<file path="src/rtl/bus_arbiter.sv">
// rtl/bus_arbiter.sv - two-requester round-robin bus arbiter with bounded hold and 2:1 data selector
module bus_arbiter #(
    parameter int DATA_WIDTH = 32,
    parameter int MAX_HOLD   = 16
) (
    input  logic                  clk,
    input  logic                  reset_n,
    input  logic                  req0,
    input  logic                  req1,
    input  logic [DATA_WIDTH-1:0] data0,
    input  logic [DATA_WIDTH-1:0] data1,
    output logic                  gnt0,
    output logic                  gnt1,
    output logic                  selector,
    output logic [DATA_WIDTH-1:0] out_data,
    output logic                  out_valid
);

    localparam int             CW       = $clog2(MAX_HOLD);
    localparam logic [CW-1:0]  HOLD_MAX = CW'(MAX_HOLD - 1);

    typedef enum logic [1:0] {
        IDLE   = 2'd0,
        GRANT0 = 2'd1,
        GRANT1 = 2'd2
    } state_t;

    state_t          state;
    state_t          state_nxt;
    logic [1:0]      rst_sync;
    logic            run;
    logic            last;
    logic [CW-1:0]   hold_cnt;
    logic [CW-1:0]   hold_nxt;

    // Reset asserts asynchronously but releases through two flops, so no grant
    // can be issued until the release has settled inside the clock domain.
    always_ff @(posedge clk or negedge reset_n) begin
        if (!reset_n) begin
            rst_sync <= 2'b00;
        end else begin
            rst_sync <= {rst_sync[0], 1'b1};
        end
    end

    assign run = rst_sync[1];

    always_comb begin
        state_nxt = state;
        hold_nxt  = '0;
        case (state)
            IDLE: begin
                if (run) begin
                    if (req0 && req1) begin
                        state_nxt = last ? GRANT0 : GRANT1;
                    end else if (req0) begin
                        state_nxt = GRANT0;
                    end else if (req1) begin
                        state_nxt = GRANT1;
                    end
                end
            end
            GRANT0: begin
                if (!req0) begin
                    state_nxt = req1 ? GRANT1 : IDLE;
                end else if (req1 && (hold_cnt == HOLD_MAX)) begin
                    state_nxt = GRANT1;
                end
            end
            GRANT1: begin
                if (!req1) begin
                    state_nxt = req0 ? GRANT0 : IDLE;
                end else if (req0 && (hold_cnt == HOLD_MAX)) begin
                    state_nxt = GRANT0;
                end
            end
            default: state_nxt = IDLE;
        endcase

        // Counter only advances while the same grant is kept; saturation lets an
        // uncontended holder keep the bus forever.
        if ((state_nxt == state) && (state != IDLE)) begin
            hold_nxt = (hold_cnt == HOLD_MAX) ? hold_cnt : hold_cnt + 1'b1;
        end
    end

    always_ff @(posedge clk or negedge reset_n) begin
        if (!reset_n) begin
            state    <= IDLE;
            hold_cnt <= '0;
            last     <= 1'b1;
        end else begin
            state    <= state_nxt;
            hold_cnt <= hold_nxt;
            if (state_nxt == GRANT0) begin
                last <= 1'b0;
            end else if (state_nxt == GRANT1) begin
                last <= 1'b1;
            end
        end
    end

    assign gnt0      = (state == GRANT0);
    assign gnt1      = (state == GRANT1);
    assign selector  = (state == GRANT1);
    assign out_data  = selector ? data1 : data0;
    assign out_valid = (gnt0 & req0) | (gnt1 & req1);

endmodule

</file>
<file path="config.mk">
export PLATFORM = ihp-sg13g2
export DESIGN_NAME = bus_arbiter
export DESIGN_NICKNAME = d
export VERILOG_FILES = /design/src/rtl/bus_arbiter.sv
export SDC_FILE = /design/constraint.sdc
export NUM_CORES = 1
export LEC_CHECK = 0
export BUFFER_PORTS_ARGS = -buffer_cell sg13g2_buf_2
export CORE_MARGIN = 20
export CORE_UTILIZATION = 37
export DETAILED_ROUTE_END_ITERATION = 6
export PLACE_DENSITY = 0.87
export SLEW_MARGIN = 20
export SYNTH_ARGS = -nofsm -noshare
export SYNTH_HDL_FRONTEND = slang
export SYNTH_SLANG_ARGS = --single-unit
</file>
<file path="constraint.sdc">
create_clock -name clk -period 1.05 [get_ports clk]
set_input_delay 0.0525 -clock clk [delete_from_list [all_inputs] [get_ports clk]]
set_output_delay 0.0525 -clock clk [all_outputs]
set_load 0.01 [all_outputs]
</file>
==> metrics.md, run 1 <==
| Metric | Value |
|---|---|
| Final instance area | `0.00254 mm^2` |
| Slew Limit Fails | `0` |
| Post-Layout Cell Count | `approximately 210` |
| Crit path DAT | `approximately 0.96 ns` |
| Critical path launch point type | `flop` |
| GRT Resource Usage Total | `under 10%` |
| FF+latch count, synth | `9` |
| Mean post-synth cell area | `16.5 um^2` |
| Cts hold-fix bufs | `0` |
| Critical path type | `reg2out` |
| WL Metal3 | `roughly 3.6 mm` |
| CP endpoint kind | `primary output` |
| Post-Place Cells | `just over 200` |
| Max-Cap Viols | `0` |
| RSZ-0062 raised after global routing | `true` |
| Max Fclk | `roughly 0.99 GHz` |
| Power Dens Cells | `roughly 700 mW/mm^2` |
| Post-Route Utilization | `~66%` |
| Net Count, Synth | `160` |
| DR pass1 iterations | `4` |
| Most common library cells after synthesis | `mux2_1, dfrbpq_1, a21oi_1` |
| Initial core utilization | `around 39%` |
| Ys flop type | `dfrbpq_1` |
| Largest net degree at the start of global routing | `9` |
| DRT antenna net count | `0` |
| Clock transition at path regs | `0.05 ns` |
| Clk sinks | `9` |
| Reg area | `approximately 440 um^2` |
| Yosys warns | `1` |
| Top-count cell post-synth | `mux2_1` |
| Proportion of netlist area held by the largest area contributor | `approximately two fifths` |
| Cts bufs inserted | `3` |
| Max VDD drop | `between 6 and 7 mV` |
| Area of the multi-input gates | `around 980 um^2` |
| Unique masters post-synth | `25` |
| Diode count | `0` |
| GR Overflow Total | `0` |
| Final period utilization | `96.4%` |
| Clock Latency Late Sink | `about 0.17 ns` |
| Crit-path max FO | `7` |
| # H-tree levels | `1` |
| Outcome | `finished clean` |
| Via/cell ratio | `about 5.2` |
| Worst slew pin tran | `about 0.2 ns` |
| Share of layout cells above drive strength 1 | `between 50% and 60%` |
| GPL Wtd Cong | `approximately 0.73` |
| Die X-Extent | `around 100 um` |
| Final wirelength | `6.47 mm` |
| Tmin final | `~1.0 ns` |
| CTS tree | `built` |
| DP Worst Slack | `~0.09 ns` |
| Mapped cell area | `about 0.0015 mm^2` |
| Max-fanout violation count | `0` |
| Ports | `~100` |
| Final count of hold timing violations | `0` |
| Slowest-stage cell, CP | `dfrbpq_1` |
| Die Height | `about 100 um` |
| Top cells by area, synth | `mux2_1, dfrbpq_1, a21oi_1` |
| CP required | `1.00 ns` |
| Post-synth top area cell | `mux2_1` |
| DIE AREA | `0.0108 mm^2` |
| Design Power | `1.77 mW` |
| # setup viols final | `0` |
| Slew HR | `91.9%` |
| Cells after Synth | `92` |
| Vias | `between 1000 and 1500` |
| Min setup slack post-route | `about 0.038 ns` |
| Worst path cell trace | `nand2b_2 > buf_2 > mux2_1 > buf_2` |
| Critical Path Max Stage Delay | `~0.22 ns` |
| Buffers on Ports | `slightly above 100` |
| Layout overhead on the synthesized area | `66.8%` |
| WL per Instance | `approximately 31 um` |
| Number of global-route vias before repair | `approximately 1000` |
| Leakage Power | `106 nW` |
| Post-CTS Setup Inserts | `0` |
| Fill cells | `approximately 190` |
| Core area | `just under 0.004 mm^2` |
| CTS resizes | `4` |
| Metal4 routed WL | `~150 um` |
| Part of the Yosys area used for sequential elements | `between 20% and 30%` |
| Fin nets | `276` |
| HPWL Detailed | `about 6 mm` |
| DRC violations left | `0` |
| Max Root-Sink Buffers | `2` |
| WHS | `0.0672 ns` |
| Tapcells | `0` |
| Hold Crit Class | `in2async` |
| Clk root buf | `buf_2` |
| Num rows | `16` |
| Clk_skew | `between 0.01 and 0.015 ns` |
| Post-place instance area | `about 0.0025 mm^2` |
| First-pass GRT wire length | `just under 9 mm` |
| Setup tns final | `0 ns` |
| Initial antenna violation count | `0` |
| Iter 0 DRT Violations | `39` |
| Critical path's most frequent cell | `buf_2` |
| Metal2 wire length | `about 2.7 mm` |
==> path summary, 6_finish.rpt <==
path	end	from	depth (start not counted)	slack, ns
setup / recovery	out_data[25]	state[0]$_DFF_PN0_	4	0.04
hold / removal	rst_sync[1]$_DFF_PN0_	reset_n	1	0.07
setup reg to reg	last$_DFFE_PN1P_	hold_cnt[2]$_DFFE_PN0P_	4	0.07
hold reg to reg	rst_sync[1]$_DFF_PN0_	rst_sync[0]$_DFF_PN0_	0	0.20
max in group asynchronous	state[0]$_DFF_PN0_	reset_n	2	0.72
min in group clk	state[0]$_DFF_PN0_	req0	3	0.14
==> area by class of cell <==
class                           count  share of cell area (%)
Inverter                            7                    1.72
Timing Repair Buffer              116                    40.8
Clock buffer                        3                    1.07
Clock inverter                      1                   0.215
Tie cell                            1                   0.286
Sequential cell                     9                    17.4
Multi-Input combinational cell     70                    38.5
==> cells in the final DEF (no fill, tap or decap), types with 2 or more instances in the layout <==
cell type	instances
a21o_1	2
buf_1	9
nand2b_1	3
nor2_1	4
nor3_1	4
inv_1	7
buf_2	110
a21oi_1	7
nand4_1	2
dfrbpq_1	9
mux2_1	33
nand3b_1	2
nand3_1	3
==> critical path: cells and delay by family (launching register included) <==
family                 cells  cell delay, ns
buffers and inverters      2            0.26
flip-flops                 1            0.22
multiplexers               1            0.19
AND/OR/NAND/NOR            1            0.14
==> registers in the layout (all words and copies together), names as in the netlist <==
signal,count
last,1
rst_sync,2
state,2
hold_cnt,4
==> power by group <==
group          internal [mW]  switching, mW
clock                 0.0597         0.0792
combinational          0.590          0.473
sequential             0.546         0.0249
total                   1.20          0.577
==> metal layers <==
| metal | share of wire (%) | global-route usage, % |
|---|---|---|
| Metal3 | 56 | 14.5 |
| Metal5 | 0 | 0 |
| Metal4 | 2.3 | 0 |
| Metal2 | 42 | 17.9 |
==> cell families (layout without fill, tap and decap cells) <==
logic type | Yosys count | in the layout | share of synthesized area, %
mux | 33 | 33 | 39.4
simple gates | 26 | 26 | 17.3
buf+inv | 12 | 127 | 6.68
compound gates | 11 | 11 | 7.16
flops | 9 | 9 | 29.0
other cells | 1 | 1 | 0.477
Note: power is estimated with default switching activity, not from simulation.
==> inputs of run 2 (changes only) <==
Settings changed: CORE_UTILIZATION 37 to 38, CTS_BUF_LIST from default to sg13g2_buf_8, PLACE_DENSITY 0.87 to 0.89.
==> metrics.md, run 2 (synthesis gave the netlist of run 1 again) <==
| Metric | Value |
|---|---|
| Critical path type | `reg2reg` |
| Via/cell ratio | `5.28 (+2.1%)` |
| Final period utilization | `89.4% (-7.0 points)` |
| CP endpoint kind | `flop` |
| Slew HR | `91.6% (-0.30 points)` |
| Share of layout cells above drive strength 1 | `53.6% (-0.97 points)` |
| Reg2Reg Launch Point | `state[1]$_DFF_PN0_` |
| Max-Cap Viols | `0 (unchanged)` |
| Most frequent cells in the layout | `buf_2, mux2_1, buf_1` |
| Final count of hold timing violations | `0 (unchanged)` |
| Fin nets | `276 (unchanged)` |
| Buffers on Ports | `103 (unchanged)` |
| DIE AREA | `0.0107 mm^2 (-1.6%)` |
| GR Overflow Total | `0 (unchanged)` |
| Critical Path Max Stage Delay | `0.19 ns (-0.03 ns)` |
| Metal2 wire length | `2.96 mm (+10%)` |
| Critical path launch point type | `flop` |
| WL Metal3 | `2.96 mm (-18%)` |
| Max VDD drop | `7.44 mV (+22%)` |
| GPL Wtd Cong | `0.639 (-12%)` |
| HPWL Detailed | `5.45 mm (-9.7%)` |
| Number of global-route vias before repair | `1055 (+3.2%)` |
| Outcome | `finished clean` |
| WL per Instance | `29.1 um (-7.0%)` |
| Max reg flops | `4 (unchanged)` |
| DR pass1 iterations | `4 (unchanged)` |
| Min setup slack post-route | `0.112 ns (+0.0738 ns)` |
| Crit path DAT | `0.94 ns (-0.02 ns)` |
| Top flop regs | `hold_cnt: 4 flops, rst_sync: 2 flops, state: 2 flops` |
| Largest net degree at the start of global routing | `9 (unchanged)` |
| # setup viols final | `0 (unchanged)` |
| Metal4 routed WL | `86 um (-41%)` |
| Clk root buf | `buf_8` |
| Slew Limit Fails | `0 (unchanged)` |
| Iter 0 DRT Violations | `30 (-23%)` |
| Worst path cell trace | `buf_1 > nor2b_1 > mux2_1 > nor4_2 > o21ai_1` |
| Clock transition at path regs | `0.02 ns (-0.03 ns)` |
| DRC violations left | `0 (unchanged)` |
| Leakage Power | `98.0 nW (-7.6%)` |
| Post-CTS Setup Inserts | `0 (unchanged)` |
| # H-tree levels | `1 (unchanged)` |
| Final wirelength | `6.02 mm (-7.0%)` |
| Setup tns final | `0 ns (unchanged)` |
| DRT antenna net count | `0 (unchanged)` |
| Ports | `104 (unchanged)` |
| Power Dens Cells | `752 mW/mm^2 (+7.5%)` |
| Num rows | `16 (unchanged)` |
| Worst path buffer plus inverter count | `1 (-1)` |
| CTS tree | `built` |
| Clk sinks | `9 (unchanged)` |
| DP Worst Slack | `0.131 ns (+0.0414 ns)` |
| CP required | `1.05 ns (+0.05 ns)` |
| Tmin final | `0.938 ns (-0.0738 ns)` |
| Clock Latency Late Sink | `0.12 ns (-0.05 ns)` |
| Tapcells | `0 (unchanged)` |
| Layout overhead on the synthesized area | `69.5%` |
| Top layer in use | `Metal4` |
| Die Height | `103 um (-0.82%)` |
| Initial core utilization | `40.0% (+0.60 points)` |
| Crit-path max FO | `8 (+1)` |
| FF-to-FF setup slack | `0.11 ns (+0.04 ns)` |
| Die X-Extent | `103 um (-0.82%)` |
| Cts hold-fix bufs | `0 (unchanged)` |
| Hold Crit Class | `in2async` |
| GRT Resource Usage Total | `7.45% (-0.56 points)` |
| Max Fclk | `1.07 GHz (+7.9%)` |
| Core area | `0.00380 mm^2 (-1.5%)` |
| Max-fanout violation count | `0 (unchanged)` |
| CTS resizes | `0 (-4)` |
| Commonest non-fill, non-tap cell in the layout | `buf_2` |
| Cts bufs inserted | `3 (unchanged)` |
| CP delay by family, top | `simple AND/OR/NAND/NOR gates` |
| Clk_skew | `0.000478 ns (-0.0102 ns)` |
| RSZ-0062 raised after global routing | `false` |
| First-pass GRT wire length | `8.36 mm (-6.3%)` |
| WP depth | `5 (+1)` |
| Worst slew pin tran | `0.212 ns (+0.00744 ns)` |
| Reg2reg end | `last$_DFFE_PN1P_` |
| Reg with most FFs | `hold_cnt` |
| Initial antenna violation count | `0 (unchanged)` |
| Diode count | `0 (unchanged)` |
| FF-to-FF path depth | `5 (+1)` |
| Max Root-Sink Buffers | `2 (unchanged)` |
| Slowest-stage cell, CP | `dfrbpq_1` |
| Vias | `1093 (+2.1%)` |
[run 2: how the worst max path moves through the flow]
stage	start	endpoint	slack [ns]
2_1_floorplan	hold_cnt[2]$_DFFE_PN0P_	last$_DFFE_PN1P_	0.12
3_3_place_gp	hold_cnt[3]$_DFFE_PN0P_	last$_DFFE_PN1P_	0.14
3_5_place_dp	hold_cnt[3]$_DFFE_PN0P_	last$_DFFE_PN1P_	0.13
4_1_cts	state[0]$_DFF_PN0_	out_data[20]	0.004
5_1_grt	state[1]$_DFF_PN0_	last$_DFFE_PN1P_	0.05
6_report	state[1]$_DFF_PN0_	last$_DFFE_PN1P_	0.11
[run 2: layout make-up]
class / instances / area, um^2
Fill cell: 193 / 1230
Timing Repair Buffer: 116 / 1030
Multi-Input combinational cell: 70 / 976
Sequential cell: 9 / 441
Clock buffer: 3 / 70.8
Inverter: 7 / 43.5
Tie cell: 1 / 7.26
Clock inverter: 1 / 5.44
[run 2: per-stage QoR]
stage / std cells / hold WS, ns / utilization, % / total power, mW / area [um^2]
after detailed placement: 203 / 0.188 / 65.5 / 1.62 / 2490
after CTS: 207 / 0.135 / 67.5 / 1.93 / 2570
after floorplan: 92 / 0.150 / - / 1.21 / 1520
after global routing: 207 / 0.141 / 67.7 / 2.03 / 2580
after global placement: 203 / 0.188 / 65.5 / 1.60 / 2490
final: 207 / 0.140 / 67.7 / 1.94 / 2580
[run 2: routing by layer]
metal | global-route usage (%) | vias to the layer above
Metal4 | 0 | 0
Metal3 | 12.3 | 24
Metal5 | 0 | -
Metal2 | 18.3 | 499
Metal1 | - | 570
[run 2: where the power goes]
group          total, mW  switching (mW)  internal [mW]
clock              0.302          0.0896          0.213
sequential         0.575          0.0246          0.551
combinational       1.06           0.475          0.584
total               1.94           0.589           1.35
